### src/rtl/uart_prog_loader.sv
// UART program loader: receives an A5/LEN/data/SUM frame, writes the data into the
// CPU program RAM and holds the CPU in reset until a checksum-verified load completes.
module uart_prog_loader #(
  parameter int CLK_HZ      = 27_000_000,
  parameter int BAUD        = 115200,
  parameter int TIMEOUT_CYC = 2_700_000
) (
  input  logic       clk,
  input  logic       rst,
  input  logic       uart_rx,
  output logic       wr_en,
  output logic [7:0] wr_addr,
  output logic [7:0] wr_data,
  output logic       cpu_rst_n,
  output logic       loading,
  output logic       load_ok,
  output logic       load_err
);

  localparam int CLKS_PER_BIT = CLK_HZ / BAUD;
  localparam int CW = (CLKS_PER_BIT > 1) ? $clog2(CLKS_PER_BIT) : 1;
  localparam int TW = (TIMEOUT_CYC > 1) ? $clog2(TIMEOUT_CYC) : 1;
  localparam logic [CW-1:0] BIT_LAST  = CW'(CLKS_PER_BIT - 1);
  localparam logic [CW-1:0] HALF_LAST = CW'(CLKS_PER_BIT / 2 - 1);
  localparam logic [TW-1:0] TMO_LAST  = TW'(TIMEOUT_CYC - 1);

  typedef enum logic [1:0] {RX_IDLE, RX_START, RX_DATA, RX_STOP} rx_state_t;
  typedef enum logic [1:0] {S_IDLE, S_LEN, S_DATA, S_SUM} state_t;

  // ---------------- RX front end ----------------
  logic          rx_meta, rx_s, rx_prev;
  rx_state_t     rx_state, rx_next;
  logic [CW-1:0] baud_cnt;
  logic [2:0]    bit_idx;
  logic [7:0]    rx_byte;
  logic          rx_valid, frame_err, bit_tick;

  // NOTE: every register below uses non-blocking assignments so all flops update
  // from the same pre-edge values; blocking here would create order-dependent races.
  always_ff @(posedge clk or negedge rst) begin
    if (!rst) begin
      rx_meta <= 1'b1;
      rx_s    <= 1'b1;
      rx_prev <= 1'b1;
    end else begin
      rx_meta <= uart_rx;
      rx_s    <= rx_meta;
      rx_prev <= rx_s;
    end
  end

  // NOTE: defaults first so every path assigns each signal and no latch is inferred.
  always_comb begin
    rx_next  = rx_state;
    bit_tick = (baud_cnt == ((rx_state == RX_START) ? HALF_LAST : BIT_LAST));
    case (rx_state)
      RX_IDLE:  if (rx_prev && !rx_s) rx_next = RX_START;
      RX_START: if (bit_tick) rx_next = rx_s ? RX_IDLE : RX_DATA;
      RX_DATA:  if (bit_tick && bit_idx == 3'd7) rx_next = RX_STOP;
      RX_STOP:  if (bit_tick) rx_next = RX_IDLE;
      default:  rx_next = RX_IDLE;
    endcase
  end

  always_ff @(posedge clk or negedge rst) begin
    if (!rst) begin
      rx_state  <= RX_IDLE;
      baud_cnt  <= '0;
      bit_idx   <= '0;
      rx_byte   <= '0;
      rx_valid  <= 1'b0;
      frame_err <= 1'b0;
    end else begin
      rx_state  <= rx_next;
      rx_valid  <= 1'b0;
      frame_err <= 1'b0;
      baud_cnt  <= (rx_state == RX_IDLE || bit_tick) ? '0 : baud_cnt + 1'b1;
      if (bit_tick) begin
        case (rx_state)
          RX_START: bit_idx <= '0;
          RX_DATA: begin
            rx_byte <= {rx_s, rx_byte[7:1]};  // LSB arrives first
            bit_idx <= bit_idx + 3'd1;
          end
          RX_STOP: begin
            rx_valid  <= rx_s;
            frame_err <= !rx_s;
          end
          default: ;
        endcase
      end
    end
  end

  // ---------------- Frame FSM ----------------
  state_t        state, state_next;
  logic [8:0]    remaining;
  logic [7:0]    sum;
  logic [TW-1:0] tmo_cnt;
  logic          timeout_hit, abort;

  assign timeout_hit = (tmo_cnt == TMO_LAST) && !rx_valid;

  always_comb begin
    state_next = state;
    abort      = 1'b0;
    case (state)
      S_IDLE: if (rx_valid && rx_byte == 8'hA5) state_next = S_LEN;
      S_LEN:  if (rx_valid) state_next = S_DATA;
      S_DATA: if (rx_valid && remaining == 9'd1) state_next = S_SUM;
      S_SUM:  if (rx_valid) state_next = S_IDLE;
      default: state_next = S_IDLE;
    endcase
    if (state != S_IDLE && (frame_err || timeout_hit)) begin
      abort      = 1'b1;
      state_next = S_IDLE;
    end
  end

  always_ff @(posedge clk or negedge rst) begin
    if (!rst) begin
      state     <= S_IDLE;
      remaining <= '0;
      sum       <= '0;
      tmo_cnt   <= '0;
      wr_en     <= 1'b0;
      wr_addr   <= '0;
      wr_data   <= '0;
      cpu_rst_n <= 1'b1;
      loading   <= 1'b0;
      load_ok   <= 1'b0;
      load_err  <= 1'b0;
    end else begin
      state   <= state_next;
      wr_en   <= 1'b0;
      tmo_cnt <= (state == S_IDLE || rx_valid || abort) ? '0 : tmo_cnt + 1'b1;
      // Address advances after the write it tagged, so the 256th byte lands at 255.
      if (wr_en) wr_addr <= wr_addr + 8'd1;
      if (rx_valid) begin
        case (state)
          S_IDLE: if (rx_byte == 8'hA5) begin
            loading   <= 1'b1;
            cpu_rst_n <= 1'b0;
            load_ok   <= 1'b0;
            load_err  <= 1'b0;
            wr_addr   <= '0;
            sum       <= '0;
          end
          S_LEN:  remaining <= {(rx_byte == 8'd0), rx_byte};
          S_DATA: begin
            wr_en     <= 1'b1;
            wr_data   <= rx_byte;
            sum       <= sum + rx_byte;
            remaining <= remaining - 9'd1;
          end
          S_SUM: begin
            loading <= 1'b0;
            if (rx_byte == sum) begin
              load_ok   <= 1'b1;
              cpu_rst_n <= 1'b1;
            end else begin
              load_err <= 1'b1;
            end
          end
          default: ;
        endcase
      end
      if (abort) begin
        load_err <= 1'b1;
        loading  <= 1'b0;
      end
    end
  end

endmodule

### config.mk
export PLATFORM = ihp-sg13g2
export DESIGN_NAME = uart_prog_loader
export DESIGN_NICKNAME = d
export VERILOG_FILES = /design/src/rtl/uart_prog_loader.sv
export SDC_FILE = /design/constraint.sdc
export NUM_CORES = 1
export LEC_CHECK = 0
export ABC_AREA = 1
export BUFFER_PORTS_ARGS = -buffer_cell sg13g2_buf_2
export CAP_MARGIN = 25
export CELL_PAD_IN_SITES_DETAIL_PLACEMENT = 0
export CELL_PAD_IN_SITES_GLOBAL_PLACEMENT = 1
export CORE_MARGIN = 22
export CORE_UTILIZATION = 48
export CTS_CLUSTER_DIAMETER = 50
export DETAILED_ROUTE_END_ITERATION = 8
export HOLD_SLACK_MARGIN = 0.1
export PLACE_DENSITY_LB_ADDON = 0.1
export SYNTH_ARGS = -nofsm -noshare
export SYNTH_HDL_FRONTEND = slang
export SYNTH_SLANG_ARGS = --single-unit
### constraint.sdc
create_clock -name clk -period 2.35 [get_ports clk]
set_input_delay 0.3525 -clock clk [delete_from_list [all_inputs] [get_ports clk]]
set_output_delay 0.3525 -clock clk [all_outputs]
set_load 0.03 [all_outputs]
* After elaboration in Yosys (flattened, before gate mapping)
Cells that the tools add are included.
** Word-level totals
- Register bits after elaboration :: 88
- Bits in latches :: 0
- RAM bits :: 0
- ROM bits :: 0
- Logic and storage cells :: 123
- Memories kept :: 0
** Operators by class
- Add/subtract/negate cells :: 6
- $mul :: 0
- Div/mod/pow operators :: 0
- Order comparisons :: 0
- Eq/ne operators :: 24
- Shift operators :: 0
- Multiplexer cells :: 41
- Bitwise gates (word level) :: 0
- Reduce and logical (&&, ||, !) cells :: 32
** Operator list (number)
- 8-bit 2-to-1 mux :: 7
- 22-bit by 1-bit adder with 22-bit output, second input constant :: 1
- 22-bit == test, second input constant :: 1
- 22-bit 2-to-1 mux :: 1
- 2-bit 2-to-1 mux :: 10
- 3-bit != test, second input constant :: 6
- 9-bit case mux with 2 select lines :: 1
- 8-bit by 1-bit adder with 8-bit output, second input constant :: 2
- 8-bit == test :: 2
- 2-bit case mux with 4 select lines :: 2
- 8-bit case mux with 2 select lines :: 1
- 4-bit AND reduction :: 4
- 1-bit 2-to-1 mux :: 15
- 2-bit != test, second input constant :: 6
- 2-bit nonzero test :: 6
- 9-bit by 1-bit == test with 1-bit output, second input constant :: 1
- 9-bit by 1-bit subtractor with 9-bit output, second input constant :: 1
- 8-bit adder :: 1
- 2-bit == test, second input constant :: 4
- 8-bit == test, second input constant :: 1
- 8-bit logical NOT :: 1
- 2-bit AND reduction :: 4
- 1-bit logical AND :: 6
- 1-bit case mux with 2 select lines :: 3
- other kinds (9) :: 16

* Logic depth before layout (Yosys ltp)
Gate-level depths: netlist of the first run.
- Depth after elaboration :: 7
- Gate-level depth with buffers :: 16
- Gate-level depth less buffers :: 16

* Least setup slack after synthesis of the first run
OpenSTA, ideal clock, no wires.
- Path type :: register -> register
- Start :: reg tmo_cnt[0]
- End :: reg tmo_cnt[21]
- Arrival time :: 1509 ps
- Required time :: 2231 ps
- Slack :: 722 ps
- Stages on the path, launching flop included :: 12
- Buffers on the path :: 0
- Cells stage by stage :: dfrbpq_1 nand2_2 nor3_2 nand4_1 nor3_2 nand4_1 nor3_2 nand3_1 nor3_2 nand2_2 nand2_2 nor2b_2
** Between the ends
- Cells in the longest elaborated chain, start to end :: 7
- Elaborated cells on any way between the ends :: 8
- Those cells by class :: add/sub (1); eq/ne (1); mux (2); reduce/logical (4)
** Ends and longest elaborated chain
- start: declaration :: line 99 : logic [TW-1:0] tmo_cnt;
- start signal: assignment :: line 136 : tmo_cnt <= (state == S_IDLE || rx_valid || abort) ? '0 : tmo_cnt + 1'b1;
- branches (longest 6 deep; another with 22-bit by 1-bit adder with 22-bit output)
- 22-bit 2-to-1 mux (*) :: line 136
Every way passes the cells marked *.
A chain may end at the register's enable or synchronous reset.

* Worst setup path in the final report of the first run
Same ends and word-level chain as after synthesis.

==> results of run 1 <==
==> path summary, 6_finish.rpt <==
path | cells past startpoint | slack (ps) | start | to
max | 11 | 480 | tmo_cnt[0]$_DFF_PN0_ | tmo_cnt[21]$_DFF_PN0_
min | 0 | 200 | rx_meta$_DFF_PN1_ | rx_s$_DFF_PN1_
max reg2reg | 11 | 480 | tmo_cnt[0]$_DFF_PN0_ | tmo_cnt[21]$_DFF_PN0_
min reg2reg | 0 | 200 | rx_meta$_DFF_PN1_ | rx_s$_DFF_PN1_
max in group asynchronous | 4 | 1450 | rst | wr_addr[5]$_DFF_PN0_
min in group asynchronous | 1 | 260 | rst | rx_byte[4]$_DFFE_PN0P_
==> kinds of logic (layout without fill, tap and decap cells) <==
family / Yosys count / in the layout
AO/OA/AOI/OAI: 65 / 65
XOR/XNOR: 10 / 10
multiplexers: 2 / 2
buffers and inverters: 92 / 156
AND/OR/NAND/NOR: 244 / 244
flip-flops: 88 / 88
==> layer usage <==
| layer | global-route usage (%) | part of all wire (%) | up-vias |
|---|---|---|---|
| Metal1 | - | - | 1790 |
| Metal2 | 13.7 | 51 | 1387 |
| Metal3 | 9.45 | 48 | 22 |
| Metal4 | 0 | 0.88 | 0 |
| Metal5 | 0 | 0 | - |
==> cell type report <==
type,instances,area (µm²)
fillers,914,7280
flip-flops and latches,88,4310
multi-input cells,321,2810
inverters,82,446
repair buffers,49,412
clock buffers,17,392
clock inverters,8,43.5
==> where the power goes <==
group	internal (mW)	switching [mW]	total, mW
combinational	0.0431	0.0793	0.122
sequential	2.08	0.0206	2.10
clock	0.523	0.378	0.901
==> per-stage QoR <==
stage | hold slack [ps] | power [mW]
floorplan | 184 | 2.20
global placement | 185 | 2.25
detailed placement | 187 | 2.25
CTS | 101 | 3.16
global route | 198 | 3.23
finish | 196 | 3.13
==> synth_stat cells <==
| cell type | count |
|---|---|
| dfrbpq_1 | 88 |
| inv_1 | 82 |
| nor2_1 | 82 |
| nand2_1 | 71 |
| nor3_1 | 42 |
| o21ai_1 | 32 |
| a21oi_1 | 22 |
| nand3_1 | 20 |
| buf_1 | 10 |
| xor2_1 | 8 |
| nand4_1 | 7 |
| a21o_1 | 6 |
| a22oi_1 | 5 |
| nor2b_1 | 4 |
| nor3_2 | 4 |
| nor4_1 | 4 |
| nand2_2 | 3 |
| mux2_1 | 2 |
| nand2b_1 | 2 |
| nand3b_1 | 2 |
| xnor2_1 | 2 |
| and2_1 | 1 |
| nor2_2 | 1 |
| nor2b_2 | 1 |
==> sequential cells by signal, indices dropped and copies added (netlist names), 2 cells and up <==
| signal | cells |
|---|---|
| sum | 8 |
| rx_state | 2 |
| rx_byte | 8 |
| baud_cnt | 8 |
| bit_idx | 3 |
| wr_addr | 8 |
| tmo_cnt | 22 |
| wr_data | 8 |
| state | 2 |
| remaining | 9 |
==> worst max-delay path, cell delays in order (launching register included) <==
cell and delay [ps]:
dfrbpq_1 210, nand2_2 80, nor3_2 120, nand4_1 210, nor3_2 170, nand4_1 240
nor3_2 160, nand3_1 180, nor3_2 170, nand2_2 90, nand2_2 40, nor2b_2 90
==> repair_timing <==
item,CTS,global route
setup buffers,0,0
hold buffers,0,1
hold endpoints to repair,0,1
==> summary.md, run 1 <==
| Metric | Value |
|---|---|
| Outcome | `finished, violations left` |
| Failing checks | `max-fanout violations` |
| Antenna viol nets, final | `0` |
| Complex-gate fraction of the synthesized area | `8.13%` |
| Clock root cell | `buf_4` |
| Worst-path clk slew | `40 ps` |
| Post-synthesis sequential area ratio | `56.5%` |
| Mux cell area share after synthesis | `0.475%` |
| Final nets | `562` |
| Row Count | `33` |
| Max Buffers Root-to-Sink | `2` |
| Largest cells by area after synthesis | `dfrbpq_1 56%, nor2_1 7.8%, nand2_1 6.7%` |
| N_diodes | `0` |
| Max Fclk | `0.534 GHz` |
| Max-fanout violation count | `1` |
| Largest family of logic cells by synthesized area | `simple AND/OR/NAND/NOR gates` |
| Synth top area share | `56.5%` |
| Initial antenna violation count | `0` |
| Actual transition at the worst max-transition pin | `327 ps` |
| Largest net degree at the start of global routing | `17` |
| Total GRT Usage | `5.66%` |
| RePlAce Congestion | `0.476` |
| Cell area after layout | `8410 µm²` |
| Well Taps | `0` |
| Max FO, Critical Path | `4` |
| Post-CTS sizing | `0` |
| Commonest non-fill, non-tap cell in the layout | `inv_1` |
| Vias | `3199` |
| Detailed placement HPWL | `8660 µm` |
| Starting Density | `48.7%` |
| Pre-CTS WS | `481 ps` |
| VDD IR max | `5.61 mV` |
| Iteration-0 DRC count of the detailed router | `97` |
| Xor and xnor area share after synthesis | `1.90%` |
| Vias in the first global route | `3352` |
| Most frequent cells in the layout | `90 x inv_1, 88 x dfrbpq_1, 82 x nor2_1` |
| #FFs+latches synth | `88` |
| Area leader, netlist | `dfrbpq_1` |
| Unrepaired setup endpoints after global routing | `no` |
| Slew HR | `86.9%` |
| CP Capture Type | `flip-flop` |
| Setup TNS | `0 ps` |
| Mapped Cells | `501` |
| Mapped Area | `7630 µm²` |
| Fin. max-slew vios | `0` |
| Finished Core Util | `53.6%` |
| Wire length on Metal2 | `5820 µm` |
| DR DRC count | `0` |
| Die height | `170 µm` |
| Total nets after synthesis | `504` |
| Share of cells above drive strength 1 | `9.20%` |
| Vias/cell | `5.66` |
| I/O pin total | `24` |
| Crit path DAT | `2090 ps` |
| CTS Sinks | `88` |
| Worst min-delay path category | `flip-flop to flip-flop` |
| CTS tree | `done` |
| Post-route insts no fill | `565` |
| Dpl cells | `539` |
| Worst Setup Path Type | `flip-flop to flip-flop` |
| Worst EP required | `2570 ps` |
| Num CTS Buffers | `17` |
| Routed wire per std cell | `20.0 µm` |
| Placed Area | `7960 µm²` |
| Final Hold Fails | `0` |
| Routed wl Metal3 | `5400 µm` |
| Final Skew | `5.62 ps` |
| Gr ovfl total | `0` |
| Die footprint | `28900 µm²` |
| Post-synthesis simple-gate area fraction | `26.2%` |
| Mapped Avg Cell Area | `15.2 µm²` |
| # Max-Cap Violations | `0` |
| Final setup vio count | `0` |
| PD cells | `372 nW/µm²` |
| I/O Buffers | `23` |
| Lkg Pwr | `484 nW` |
| Worst-skew pair later-pin latency | `340 ps` |
| Die Wd | `170 µm` |
| Crit path launch type | `flip-flop` |
| Global-route wire length before repair | `19100 µm` |
| Metal4 WL | `100 µm` |
| H-tree levels | `4` |
| Final WL | `11300 µm` |
| Synth warn | `1` |
| Area delta synth->final | `10.1%` |
| Floorplan core area | `15700 µm²` |
| Worst Slack Setup Final | `476 ps` |
| Post-synthesis cell type count | `24` |
| DR pass1 iterations | `4` |
| Final min period | `1870 ps` |
| Final worst path period share | `79.7%` |
(Power assumes the default switching activity.)
==> inputs of run 2 (changes only) <==
Settings changed: CORE_UTILIZATION 48 to 43.
Clock period 2.35 ns to 1.5 ns, I/O delays scaled along.
==> run 2 against run 1 <==
Effect of this change:
- largest cell class unchanged
- the flow finishes with violations (max-fanout violations, negative setup slack)
- clock skew is 4.1 ps higher
- combinational power increased by 58%
- via count is 7.3% higher
- highest routed layer unchanged
- core utilization shrank 2.5 points
- global-route usage barely moved
- register-to-register slack lost 500 ps
- critical endpoint unchanged
- wire length up 11%
- total power rose by 59%
==> summary.md, run 2 (same netlist as run 1, synthesis figures left out) <==
| Metric | Value |
|---|---|
| I/O Buffers | `23 (unchanged)` |
| Final Hold Fails | `0 (unchanged)` |
| Worst r2r path cells | `12 (+1)` |
| Hold EP | `rx_s$_DFF_PN1_` |
| Hold Path Depth | `0 (unchanged)` |
| # Max-Cap Violations | `0 (unchanged)` |
| Starting Density | `43.4% (-5.3 points)` |
| Final min period | `1530 ps (-347 ps)` |
| Failing checks | `max-fanout violations, negative setup slack` |
| Crit path DAT | `1750 ps (-340 ps)` |
| Max FO, Critical Path | `4 (unchanged)` |
| Worst-skew pair later-pin latency | `340 ps (about the same)` |
| Gr ovfl total | `0 (unchanged)` |
| HP Start | `rx_meta$_DFF_PN1_` |
| Fillers | `1049 (+15%)` |
| Die height | `177 µm (+4.2%)` |
| Final worst path period share | `102% (+22 points)` |
| Share of cells above drive strength 1 | `12.7% (+3.5 points)` |
| Vias | `3433 (+7.3%)` |
| Flop-to-flop setup slack | `-30 ps (-500 ps)` |
| Iteration-0 DRC count of the detailed router | `109 (+12%)` |
| Worst Slack Setup Final | `-26.8 ps (-503 ps)` |
| Worst-path clk slew | `40 ps (about the same)` |
| Clock root cell | `buf_4` |
| Detailed placement HPWL | `9550 µm (+10%)` |
| PD cells | `555 nW/µm² (+49%)` |
| Lkg Pwr | `571 nW (+18%)` |
| Floorplan core area | `17600 µm² (+12%)` |
| Cell area after layout | `8990 µm² (+6.9%)` |
| Placed Area | `8260 µm² (+3.9%)` |
| I/O pin total | `24 (unchanged)` |
| Antenna viol nets, final | `0 (unchanged)` |
| Die footprint | `31400 µm² (+8.6%)` |
| Top Registers | `tmo_cnt: 22 flops, remaining: 9 flops` |
| Max Buffers Root-to-Sink | `2 (unchanged)` |
| N_diodes | `0 (unchanged)` |
| CP bufs+invs | `1 (+1)` |
| Worst EP required | `1730 ps (-840 ps)` |
| Worst Setup Path Type | `flip-flop to flip-flop` |
| Final WL | `12600 µm (+11%)` |
| Max Fclk | `0.655 GHz (+23%)` |
| Crit path launch type | `flip-flop` |
| Initial antenna violation count | `0 (unchanged)` |
| Max-fanout violation count | `1 (unchanged)` |
| Routed wire per std cell | `20.1 µm (+0.13%)` |
| Largest net degree at the start of global routing | `17 (unchanged)` |
| Final nets | `618 (+10%)` |
| Critical path's largest stage delay | `190 ps (-50 ps)` |
| Total GRT Usage | `5.64% (-0.022 points)` |
| Global-route wire length before repair | `20400 µm (+6.5%)` |
| Actual transition at the worst max-transition pin | `257 ps (-70.1 ps)` |
| RePlAce Congestion | `0.485 (+2.1%)` |
| Final Skew | `9.70 ps (+4.08 ps)` |
| R2r startpoint | `tmo_cnt[0]$_DFF_PN0_` |
| Setup TNS | `-31.8 ps (-31.8 ps)` |
| Num CTS Buffers | `17 (unchanged)` |
| Most frequent CP cell | `nor3_2` |
| Reg-to-reg endpoint | `tmo_cnt[21]$_DFF_PN0_` |
| Well Taps | `0 (unchanged)` |
| Vias in the first global route | `3544 (+5.7%)` |
| Die Wd | `177 µm (+4.2%)` |
| Commonest non-fill, non-tap cell in the layout | `inv_1` |
| CTS tree | `done` |
| Cell breakdown of the critical path | `nand2_2 > nor3_2 > nand4_1 > nor3_2 > nand4_1 > nor3_2 > nand3_1 > buf_4 > nor3_2 > nand2_2 > nand2_2 > nor2b_2` |
| Final setup vio count | `2 (+2)` |
| VDD IR max | `6.92 mV (+23%)` |
| Area delta synth->final | `17.8%` |
| DR pass1 iterations | `4 (unchanged)` |
| Max reg flops | `22 (unchanged)` |
| Largest delay share family, worst path | `simple AND/OR/NAND/NOR gates` |
| H-tree levels | `4 (unchanged)` |
| DR DRC count | `0 (unchanged)` |
| CP Capture Type | `flip-flop` |
| Unrepaired setup endpoints after global routing | `yes` |
| Multi-input gate area | `2860 µm² (+1.9%)` |
| Outcome | `finished, violations left` |
| Fin. max-slew vios | `0 (unchanged)` |
| Reg with most FFs | `tmo_cnt` |
| Slew HR | `89.7% (+2.8 points)` |
| Worst min-delay path category | `flip-flop to flip-flop` |
| Most frequent cells in the layout | `86 x inv_1, 85 x dfrbpq_1, 79 x nor2_1` |
| Reg area | `4320 µm² (+0.13%)` |
| Vias/cell | `5.47 (-3.5%)` |
| Critical path's slowest cell | `dfrbpq_2` |
| Row Count | `35 (+6.1%)` |
| CTS Sinks | `88 (unchanged)` |
[run 2: cell count changes in the layout (fill, tap and decap cells not counted), moves of 3 or more]
cell | before | now
nor2_1 | 82 | 79
nand2_2 | 3 | 6
buf_2 | 26 | 32
nor2_2 | 1 | 4
nor3_1 | 42 | 39
inv_1 | 90 | 86
inv_2 | 0 | 4
nor3_2 | 4 | 7
dfrbpq_2 | 0 | 3
buf_1 | 22 | 75
dfrbpq_1 | 88 | 85
nand2_1 | 71 | 68
[run 2: final cells by class]
cell class / instances / share of cell area, %
sequential: 88 / 48.0
inverter: 82 / 5.04
clock buffer: 24 / 4.92
multi-input combinational: 321 / 31.8
timing repair buffer: 105 / 9.75
clock inverter: 8 / 0.484
[run 2: worst max path at each step]
stage	cells after the start	start	endpoint	slack, ps
after floorplan	11	tmo_cnt[0]$_DFF_PN0_	tmo_cnt[21]$_DFF_PN0_	-120
after global placement	11	tmo_cnt[2]$_DFF_PN0_	tmo_cnt[21]$_DFF_PN0_	10
after detailed placement	11	tmo_cnt[2]$_DFF_PN0_	tmo_cnt[21]$_DFF_PN0_	-60
after CTS	12	tmo_cnt[0]$_DFF_PN0_	tmo_cnt[21]$_DFF_PN0_	-20
after global routing	12	tmo_cnt[0]$_DFF_PN0_	tmo_cnt[21]$_DFF_PN0_	-170
final	12	tmo_cnt[0]$_DFF_PN0_	tmo_cnt[21]$_DFF_PN0_	-30
[run 2: per-layer routing]
metal / GRT usage [%] / routed length [µm] / up-vias / part of all wire (%)
Metal1: - / - / 1927 / -
Metal2: 13.4 / 6720 / 1483 / 53
Metal3: 9.53 / 5800 / 23 / 46
Metal4: 0 / 78 / 0 / 0.62
Metal5: 0 / 0 / - / 0
[run 2: worst register-to-register path, stage delays in order (launching register included)]
cell      delay, ps
dfrbpq_2        190
nand2_2          60
nor3_2           90
nand4_1         160
nor3_2          120
nand4_1         150
nor3_2          110
nand3_1         110
buf_4           100
nor3_2          130
nand2_2          80
nand2_2          30
nor2b_2          90
[run 2: repair_timing]
item,CTS,global route
pin swaps,1,6
hold buffers,1,0
endpoints found under the hold margin,1,0
setup buffers,2,15
endpoints found under the setup margin,4,37
resized for setup,1,25
[run 2: per-stage QoR]
step                      setup slack [ps]  std cells  utilization (%)  power (mW)  hold slack (ps)
after global routing                  -170        628             51.1        5.16              198
after global placement                10.8        578             47.0        3.53              191
final                                -26.8        628             51.1        4.99              199
after CTS                            -22.0        613             50.0        5.03              203
after floorplan                       -122        501                -        3.45              184
after detailed placement             -61.9        578             47.0        3.53              186
[run 2: report_power, final]
| part | total, mW | switching, mW | internal [mW] |
|---|---|---|---|
| combinational | 0.193 | 0.124 | 0.0688 |
| clock | 1.50 | 0.625 | 0.873 |
| sequential | 3.30 | 0.0323 | 3.26 |
| total | 4.99 | 0.781 | 4.21 |
